### config.mk
export PLATFORM = ihp-sg13g2
export DESIGN_NAME = lcd_write_scheduler
export DESIGN_NICKNAME = d
export VERILOG_FILES = /design/src/rtl/lcd_write_scheduler.sv
export SDC_FILE = /design/constraint.sdc
export NUM_CORES = 1
export LEC_CHECK = 0
export BUFFER_PORTS_ARGS = -buffer_cell sg13g2_buf_2
export CAP_MARGIN = 20
export CORE_ASPECT_RATIO = 1.1
export CORE_MARGIN = 30
export CORE_UTILIZATION = 30
export CTS_CLUSTER_SIZE = 8
export DETAILED_ROUTE_END_ITERATION = 12
export PLACE_DENSITY = 0.57
export SLEW_MARGIN = 5
export SYNTH_ARGS = -nofsm -noshare
export SYNTH_HDL_FRONTEND = slang
export SYNTH_SLANG_ARGS = --single-unit
export TNS_END_PERCENT = 5
### constraint.sdc
create_clock -name clk -period 2.5 [get_ports clk]
set_clock_uncertainty 0.15 [all_clocks]
set_input_delay 0.5 -clock clk [delete_from_list [all_inputs] [get_ports clk]]
set_output_delay 0.5 -clock clk [all_outputs]
set_load 0.005 [all_outputs]
### src/rtl/lcd_write_scheduler.sv
`default_nettype none
// +----------------------------------------------------------------------------+
// | lcd_write_scheduler: arbitrates the LCD write port between CPU writes and  |
// | a hex status renderer (PC/ACC), CPU first with a renderer starvation guard.|
// | Revision: 1.0                                                              |
// +----------------------------------------------------------------------------+
module lcd_write_scheduler #(
  parameter int REFRESH_DIV  = 50000,
  parameter int STATUS_BASE  = 16,
  parameter int STARVE_LIMIT = 8
) (
  input  logic        clk,
  input  logic        resetN,
  input  logic        cpuWrite,
  input  logic [4:0]  cpuLocation,
  input  logic [7:0]  cpuData,
  output logic        cpuReady,
  input  logic        statusEnable,
  input  logic [15:0] statusPc,
  input  logic [7:0]  statusAcc,
  output logic        lcdWriteEnable,
  output logic [4:0]  lcdLocation,
  output logic [7:0]  lcdData
);

  localparam int REFRESH_W = (REFRESH_DIV > 1) ? $clog2(REFRESH_DIV) : 1;
  localparam int STARVE_W  = (STARVE_LIMIT > 0) ? $clog2(STARVE_LIMIT + 1) : 1;
  localparam logic [REFRESH_W-1:0] REFRESH_RELOAD = REFRESH_W'(REFRESH_DIV - 1);
  localparam logic [STARVE_W-1:0]  STARVE_MAX     = STARVE_W'(STARVE_LIMIT);
  localparam logic [4:0]           BASE_LOC       = 5'(STATUS_BASE);

  typedef enum logic [1:0] {
    R_IDLE = 2'd0,
    R_SNAP = 2'd1,
    R_EMIT = 2'd2
  } rstate_t;

  rstate_t               rstate_q, rstate_d;
  logic [REFRESH_W-1:0]  refresh_q, refresh_d;
  logic [STARVE_W-1:0]   starve_q, starve_d;
  logic [2:0]            idx_q, idx_d;
  logic [15:0]           last_pc_q, last_pc_d;
  logic [7:0]            last_acc_q, last_acc_d;
  logic                  last_valid_q, last_valid_d;
  logic                  hold_valid_q, hold_valid_d;
  logic [4:0]            hold_loc_q, hold_loc_d;
  logic [7:0]            hold_data_q, hold_data_d;
  logic                  cpu_ready_q, cpu_ready_d;
  logic                  lcd_we_q, lcd_we_d;
  logic [4:0]            lcd_loc_q, lcd_loc_d;
  logic [7:0]            lcd_data_q, lcd_data_d;

  logic [3:0]            digit_nib;
  logic [7:0]            digit_char;
  logic [4:0]            digit_loc;
  logic                  digit_pending;
  logic                  digit_issue;
  logic                  cpu_accept;

  // The snapshot lives in last_pc_q/last_acc_q, so the field text is stable for the whole sequence.
  always_comb begin
    case (idx_q)
      3'd0:    digit_nib = last_pc_q[15:12];
      3'd1:    digit_nib = last_pc_q[11:8];
      3'd2:    digit_nib = last_pc_q[7:4];
      3'd3:    digit_nib = last_pc_q[3:0];
      3'd5:    digit_nib = last_acc_q[7:4];
      3'd6:    digit_nib = last_acc_q[3:0];
      default: digit_nib = 4'h0;
    endcase
    if (idx_q == 3'd4)            digit_char = 8'h20;
    else if (digit_nib < 4'd10)   digit_char = {4'h3, digit_nib};
    else                          digit_char = 8'h37 + {4'h0, digit_nib};
    digit_loc = BASE_LOC + {2'b00, idx_q};
  end

  always_comb begin
    rstate_d     = rstate_q;
    refresh_d    = refresh_q;
    starve_d     = starve_q;
    idx_d        = idx_q;
    last_pc_d    = last_pc_q;
    last_acc_d   = last_acc_q;
    last_valid_d = last_valid_q;
    hold_valid_d = hold_valid_q;
    hold_loc_d   = hold_loc_q;
    hold_data_d  = hold_data_q;
    cpu_ready_d  = cpu_ready_q;
    lcd_we_d     = 1'b0;
    lcd_loc_d    = lcd_loc_q;
    lcd_data_d   = lcd_data_q;
    digit_issue  = 1'b0;
    digit_pending = (rstate_q == R_EMIT);
    cpu_accept    = cpuWrite & cpu_ready_q;

    if (hold_valid_q) begin
      lcd_we_d     = 1'b1;
      lcd_loc_d    = hold_loc_q;
      lcd_data_d   = hold_data_q;
      hold_valid_d = 1'b0;
      cpu_ready_d  = 1'b1;
    end else if (digit_pending && (starve_q == STARVE_MAX)) begin
      // Renderer takes the slot; a simultaneous CPU write is parked for one cycle.
      digit_issue = 1'b1;
      starve_d    = '0;
      if (cpu_accept) begin
        hold_valid_d = 1'b1;
        hold_loc_d   = cpuLocation;
        hold_data_d  = cpuData;
        cpu_ready_d  = 1'b0;
      end
    end else if (cpu_accept) begin
      lcd_we_d   = 1'b1;
      lcd_loc_d  = cpuLocation;
      lcd_data_d = cpuData;
      if (digit_pending) starve_d = starve_q + STARVE_W'(1);
    end else if (digit_pending) begin
      digit_issue = 1'b1;
      starve_d    = '0;
    end

    if (digit_issue) begin
      lcd_we_d   = 1'b1;
      lcd_loc_d  = digit_loc;
      lcd_data_d = digit_char;
    end

    case (rstate_q)
      R_IDLE: begin
        if (!statusEnable) begin
          refresh_d = REFRESH_RELOAD;
        end else if (refresh_q == '0) begin
          rstate_d  = R_SNAP;
          refresh_d = REFRESH_RELOAD;
        end else begin
          refresh_d = refresh_q - REFRESH_W'(1);
        end
      end
      R_SNAP: begin
        if (last_valid_q && (statusPc == last_pc_q) && (statusAcc == last_acc_q)) begin
          rstate_d = R_IDLE;
        end else begin
          last_pc_d    = statusPc;
          last_acc_d   = statusAcc;
          last_valid_d = 1'b1;
          idx_d        = 3'd0;
          rstate_d     = R_EMIT;
        end
      end
      R_EMIT: begin
        if (digit_issue) begin
          if (idx_q == 3'd6) rstate_d = R_IDLE;
          else               idx_d    = idx_q + 3'd1;
        end
      end
      default: rstate_d = R_IDLE;
    endcase
  end

  always_ff @(posedge clk) begin
    if (!resetN) begin
      rstate_q     <= R_IDLE;
      refresh_q    <= REFRESH_RELOAD;
      starve_q     <= '0;
      idx_q        <= 3'd0;
      last_pc_q    <= 16'h0000;
      last_acc_q   <= 8'h00;
      last_valid_q <= 1'b0;
      hold_valid_q <= 1'b0;
      hold_loc_q   <= 5'd0;
      hold_data_q  <= 8'h00;
      cpu_ready_q  <= 1'b1;
      lcd_we_q     <= 1'b0;
      lcd_loc_q    <= 5'd0;
      lcd_data_q   <= 8'h00;
    end else begin
      rstate_q     <= rstate_d;
      refresh_q    <= refresh_d;
      starve_q     <= starve_d;
      idx_q        <= idx_d;
      last_pc_q    <= last_pc_d;
      last_acc_q   <= last_acc_d;
      last_valid_q <= last_valid_d;
      hold_valid_q <= hold_valid_d;
      hold_loc_q   <= hold_loc_d;
      hold_data_q  <= hold_data_d;
      cpu_ready_q  <= cpu_ready_d;
      lcd_we_q     <= lcd_we_d;
      lcd_loc_q    <= lcd_loc_d;
      lcd_data_q   <= lcd_data_d;
    end
  end

  assign cpuReady       = cpu_ready_q;
  assign lcdWriteEnable = lcd_we_q;
  assign lcdLocation    = lcd_loc_q;
  assign lcdData        = lcd_data_q;

endmodule
`default_nettype wire

==> impl_results.md, run 1 <==
* First-pass GRT wire length at between 20 and 25 mm
* Start of the worst register-to-register path: refresh_q[2]
* Share of the synthesized area in the top cell type at 48.8%
* Row count at 45
* Min cycle time layout at 1.82 ns
* Clock Path Buffers at 2
* Post-synthesis sequential area ratio at 48.8%
* Net Sw Frac at around 15%
* H-tree Lvls at 4
* Setup Viol. Count Final at 0
* LEAKAGE at between 1 and 1.5 uW
* Share of layout cells above drive strength 1 at 14.6%
* YS warnings at 1
* Reg-to-Reg End: refresh_q[10]
* #FFs+latches synth at 79
* Placed cells at 600
* CTS Root Cell: buf_8
* R2R cell count at 7
* Outcome: finished with violations
* Post-route ant nets at 0
* IO Pins at 56
* Core area at 26300 sq um
* Switch Pwr at around 480 uW
* Worst skew pair latency at 0.30 ns
* Total gr overflow at 0
* Class of the worst hold path: reg -> reg
* Comb pwr share at under 10%
* Max-fanout violation count at 1
* Min-delay src: refresh_q[15]
* Syn avg cell area at around 17 sq um
* Drt first pass iters at 4
* Routed vias/inst at 5.60
* Clock sinks at between 70 and 80
* Largest net degree at the start of global routing at 17
* Layout Cells excl Fill at 618
* Main synth FF type: dfrbpq_1
* Pwr/cell area at between 300 and 400 nW/um^2
* DRC at 0
* Resized Gates After CTS at 0
* FMAX at ~550 MHz
* Diode count at 0
* Nets@finish at 660
* Distinct cells, synth at 38
* CP Class: reg -> reg
* Via Count at 3461
* Failing checks: max-fanout violations
* Multi-input logic area at 3650 sq um
* Power share of the clock group at 42.9%
* Least-Margin Pin Slew at approximately 0.35 ns
* Slew Viols, Final at 0
* WHS Endpoint: rstate_q[0]
* Metal3 WL post-DR at slightly below 6 mm
* Peak VDD IR at 5560 uV
* Hold WS at 0.139 ns
* Wl on Metal2 at 9.18 mm
* Num CTS Buffers at 17
* Max-slew headroom at 86.0%
* Critical Path RT at 2.52 ns
* Clock-pin slew on the worst setup and hold paths at roughly 0.03 ns
* Routed wl Metal4 at between 200 and 300 microns
* Antenna violations before repair at 0
* Most frequent cells in the layout: 79 x dfrbpq_1, 79 x tiehi, 57 x buf_2
* Die Ht at 231 microns
* Reg power frac at 53.7%
* Die Wd at 215 microns
* Reg-to-reg slack, setup at 0.68 ns
* Most area-consuming cells after synthesis: dfrbpq_1 49%, mux2_1 7.1%, a21oi_1 5.6%
* Final TNS setup at 0 ns
* Internal power at 2710 uW
* Unrepaired setup endpoints after global routing: no
* GPL Wtd Cong at 0.495
* Worst setup EP type: flop
* CTS tree: done
* Area leader, netlist: dfrbpq_1
* Cells after synthesis at around 470
* Tapcells at 0
* DIE AREA at 49600 sq um
* Hold Path Stages at 1
* I/O Buffers at 55
* Post-CTS Setup Bufs at 0
* DRT iter0 DRCs at 137
* Fillers at 1682
* DR WL/cell at around 25 microns
* Area growth from synthesis to layout at 21.9%
* Data arrival time of the critical path at 1.84 ns
* Critical path launch point type: flop
* Hpwl dp at 12.5 mm
* Seq. cell area at between 3000 and 4000 sq um
* Critical Path Fanout Max at 7
* Tcrit/Tclk final at 72.7%
* Starting Density at 30.2%
* Hold bufs inserted after CTS at 0
* WL final at 15.4 mm
* Gr usage total at 4.26%
* Max-cap check violation count at 0
* Final hold violation count at 0
* Synthesized area at just under 8000 sq um
* Vias in the first global route at 3577
layer usage:
metal | share of wire [%] | track usage, % | vias to the layer above
Metal1 | - | - | 1882
Metal2 | 60 | 11.5 | 1541
Metal3 | 39 | 6.02 | 38
Metal4 | 1.7 | 0.0691 | 0
Metal5 | 0 | 0 | -
power groups by stage:
| stage | combinational (uW) | sequential [uW] | clock, uW |
|---|---|---|---|
| 2_1_floorplan | 54.4 | 1720 | 0 |
| 3_3_place_gp | 107 | 1730 | 0 |
| 3_5_place_dp | 108 | 1730 | 0 |
| 4_1_cts | 108 | 1710 | 1390 |
| 5_1_grt | 121 | 1710 | 1440 |
| 6_report | 107 | 1710 | 1370 |
synth_stat cells (all sizes together) (3+ instances only):
cell and count:
nor2 24, xnor2 29, nand3 16, nor3 13
dfrbpq 79, a21o 3, nand4 7, nand2 39
a22oi 8, xor2 5, nor4 5, buf 36
nand2b 40, nor2b 12, inv 8, o21ai 21
a221oi 4, mux2 31, nand3b 7, and2 18
a21oi 52
kinds of logic after synthesis:
kind of cell | count (synthesis) | synth area share [%]
AO/OA/AOI/OAI | 88 | 10.9
XOR/XNOR | 34 | 6.22
multiplexers | 31 | 7.09
AND/OR/NAND/NOR | 189 | 21.8
other | 1 | 0.0915
buffers and inverters | 44 | 5.10
flip-flops | 79 | 48.8
state kept, by name (all words and copies together), names as in the netlist:
register	count
last_pc_q	16
refresh_q	16
hold_data_q	8
last_acc_q	8
lcdData	8
hold_loc_q	5
lcdLocation	5
starve_q	4
idx_q	3
rstate_q	2
cpuReady	1
hold_valid_q	1
last_valid_q	1
lcdWriteEnable	1
worst max-delay path, stage by stage (launching register included):
cell	delay [ns]
dfrbpq_1	0.21
nor4_2	0.13
nand4_1	0.31
or4_1	0.30
nand2b_2	0.18
o21ai_1	0.10
buf_1	0.23
nor2_2	0.08
layout make-up:
type,count,share of cell area (%)
timing repair buffer,92,8.05
clock buffer,17,7.75
tie,79,5.93
clock inverter,1,0.0563
sequential,79,40.0
multi-input combinational,342,37.7
inverter,8,0.469
how the worst max path moves through the flow:
| stage | start | end | slack [ns] | depth (start not counted) |
|---|---|---|---|---|
| global route | refresh_q[2] | refresh_q[10] | 0.54 | 7 |
| CTS | refresh_q[2] | refresh_q[10] | 0.64 | 7 |
| floorplan | statusAcc[3] | last_acc_q[4] | 0.91 | 8 |
| global placement | statusAcc[3] | last_acc_q[0] | 0.60 | 9 |
| detailed placement | statusPc[7] | last_pc_q[8] | 0.48 | 11 |
| finish | refresh_q[2] | refresh_q[10] | 0.68 | 7 |
per-stage QoR:
step                      setup WS (ns)  power (uW)  util [%]  cell area (sq um)
after global placement            0.595        1830      33.9               8910
after detailed placement          0.476        1830      33.9               8920
after global routing              0.539        3280      36.8               9670
final                             0.682        3190      36.8               9670
after floorplan                   0.908        1780         -               8500
after CTS                         0.644        3210      36.8               9670
No activity file was read; power rests on OpenSTA's default activity.
==> run 2, diff against run 1 <==
--- a/config.mk
+++ b/config.mk
@@ -5,6 +5,7 @@
 export SDC_FILE = /design/constraint.sdc
 export NUM_CORES = 1
 export LEC_CHECK = 0
+export ABC_AREA = 1
 export BUFFER_PORTS_ARGS = -buffer_cell sg13g2_buf_2
 export CAP_MARGIN = 20
 export CORE_ASPECT_RATIO = 1.1
==> constraint.sdc (replaced) <==
create_clock -name clk -period 1.9 [get_ports clk]
set_clock_uncertainty 0.15 [all_clocks]
set_input_delay 0.38 -clock clk [delete_from_list [all_inputs] [get_ports clk]]
set_output_delay 0.38 -clock clk [all_outputs]
set_load 0.005 [all_outputs]
==> run 2 against run 1 <==
Against the previous run: the flow still finishes with violations (max-fanout violations); synthesized cell count rose by 16%; clock-buffer cell count stayed put; area after synthesis fell by 2.1%; total power increased by 32%; non-clock buffer count is 7 lower; sequential power grew 32%; critical endpoint is now lcdData[1]; largest power group unchanged; highest routed layer unchanged.
==> impl_results.md, run 2 <==
* Final hold violation count at 0
* Antenna violations before repair at 0
* Hpwl dp at 13.2 mm
* Critical Path RT at around 1.9 ns
* First-pass GRT wire length at 24.8 mm
* Peak VDD IR at 4740 uV
* Share of the synthesized area in the top cell type at 49.9%
* CTS Root Cell: buf_8
* Unrepaired setup endpoints after global routing: no
* Syn avg cell area at approximately 14 sq um
* Drt first pass iters at 4
* Num CTS Buffers at 17
* YS warnings at 1
* Multi-input logic area at 3200 sq um
* Commonest cells in the netlist: 86 x nand2_1, 79 x dfrbpq_1, 75 x o21ai_1, 73 x inv_1, 58 x a21oi_1
* Die Wd at 213 microns
* Grt Metal2 use at a little over a tenth
* GR peak layer: Metal2
* Die Ht at 229 microns
* H-tree Lvls at 4
* #FFs+latches synth at 79
* Hold bufs inserted after CTS at 0
* FMAX at ~640 MHz
* Metal3 Use GR at 7.53%
* Row count at 44
* Final design utilization at a little under two fifths
* Worst skew pair latency at 0.30 ns
* Data arrival time of the critical path at 1.59 ns
* Share of layout cells above drive strength 1 at 15.5%
* Diode count at 0
* Most frequent cells in the layout: 86 x nand2_1, 79 x dfrbpq_1, 79 x tiehi
* Least-Margin Pin Slew at 0.336 ns
* Post-route ant nets at 0
* Tcrit/Tclk final at 82.3%
* Clock sinks at 79
* CTS tree: done
* Min cycle time layout at 1.56 ns
* Max-slew headroom at 86.6%
* DRC at 0
* Failing checks: max-fanout violations
* Post-synthesis sequential area ratio at between 40 and 50%
* Slew Viols, Final at 0
* Area growth from synthesis to layout at 24.4%
* Pwr/cell area at 435 nW/um^2
* Most area-consuming cells after synthesis: dfrbpq_1 50%, o21ai_1 8.8%, nand2_1 8.0%
* Starting Density at a little under a third
* Gr usage total at 4.49%
* Top Registers: last_pc_q (16), refresh_q (16)
* IO Pins at 56
* Routed vias/inst at 5.40
* CP Class: reg -> reg
* Setup Viol. Count Final at 0
* Post-CTS Setup Bufs at 0
* Final TNS setup at 0 ns
* Max-cap check violation count at 0
* Total gr overflow at 0
* DR WL/cell at 22.7 microns
* WL final at about 16 mm
* Min setup slack post-route at 0.336 ns
* Critical path launch point type: flop
* Largest net degree at the start of global routing at 17
* Fillers at 1677
* Max-fanout violation count at 1
* Most common cell after layout, fill and taps aside: nand2_1
* Core area at 25500 sq um
* Critical Path Fanout Max at 7
* Outcome: finished with violations
* Dpl ws at ~0.22 ns
* Post-Place Cell Area at 8900 sq um
* Most frequent cell after synthesis: nand2_1
* Worst setup EP type: flop
* Cells after synthesis at 541
* Nets@finish at 744
* Vias in the first global route at 3898
* Main synth FF type: dfrbpq_1
* Class of the worst hold path: in -> reg
* Clock-pin slew on the worst setup and hold paths at 0.03 ns
* Finished Cell Area at 9660 sq um
* Clock Path Buffers at 2
* Distinct cells, synth at 29
* Via Count at 3791
* Seq. cell area at 3870 sq um
* DRT iter0 DRCs at 144
* DIE AREA at 48800 sq um
* Area leader, netlist: dfrbpq_1
* Resized Gates After CTS at 0
* LEAKAGE at a little over 1 uW
* Synthesized area at around 7800 sq um
* Global routing usage on Metal4 at 0%
* I/O Buffers at 55
* GPL Wtd Cong at between 0.5 and 0.6
* Tapcells at 0
[run 2: changes by cell type after synthesis, sizes merged, moves of 7 or more]
| cell | previous run | this run |
|---|---|---|
| nand2b | 40 | 9 |
| and2 | 18 | 0 |
| nand3 | 16 | 35 |
| mux2 | 31 | 0 |
| inv | 8 | 83 |
| nor2b | 12 | 5 |
| o21ai | 21 | 75 |
| xnor2 | 29 | 6 |
| nand2 | 39 | 91 |
| nor2 | 24 | 42 |
| buf | 36 | 20 |
[run 2: path summary, 6_finish.rpt]
kind / startpoint / end / slack [ns] / depth (start not counted)
max: idx_q[2] / lcdData[1] / 0.34 / 9
min: cpuLocation[1] / hold_loc_q[1] / 0.12 / 3
min reg2reg: lcdLocation[2] / lcdLocation[2] / 0.14 / 2
max reg2reg: idx_q[2] / lcdData[1] / 0.34 / 9
[run 2: worst max-delay path, cell delays in order, from the launching register on]
cell and delay, ns:
dfrbpq_1 0.23, buf_2 0.13, nor3_1 0.30, a22oi_1 0.15, nand3_1 0.16, nand3_1 0.13, nand2_1 0.05, nand2_1 0.05
nand2_1 0.04, a21oi_1 0.05
[run 2: report_power, final]
group,switching [uW],total [uW],internal [uW]
clock,535,1800,1260
sequential,7.15,2250,2250
combinational,93.9,153,58.7
[run 2: layout make-up]
type / instances / share of cell area [%]
multi-input combinational: 358 / 33.2
clock buffer: 17 / 7.76
timing repair buffer: 85 / 8.04
tie: 79 / 5.94
inverter: 83 / 4.98
clock inverter: 1 / 0.0564
sequential: 79 / 40.1
[run 2: per-stage QoR]
step / hold slack [ns] / total power [uW] / std cells
5_1_grt: 0.101 / 4330 / 702
3_3_place_gp: 0.131 / 2420 / 684
3_5_place_dp: 0.136 / 2420 / 684
4_1_cts: 0.104 / 4240 / 702
2_1_floorplan: 0.120 / 2350 / 619
6_report: 0.125 / 4200 / 702
[run 2: layer usage]
layer   wire [microns]  vias to the layer above
Metal1               -                     2071
Metal2            8530                     1680
Metal3            7190                       40
Metal4             227                        0
Metal5               0                        -
[run 2: logic make-up (layout without fill, tap and decap cells)]
family / Yosys count / after routing / synth area share [%]
other: 1 / 79 / 0.0935
buffers and inverters: 103 / 186 / 8.81
AND/OR/NAND/NOR: 204 / 204 / 22.2
flip-flops: 79 / 79 / 49.9
XOR/XNOR: 11 / 11 / 2.06
AO/OA/AOI/OAI: 143 / 143 / 17.0
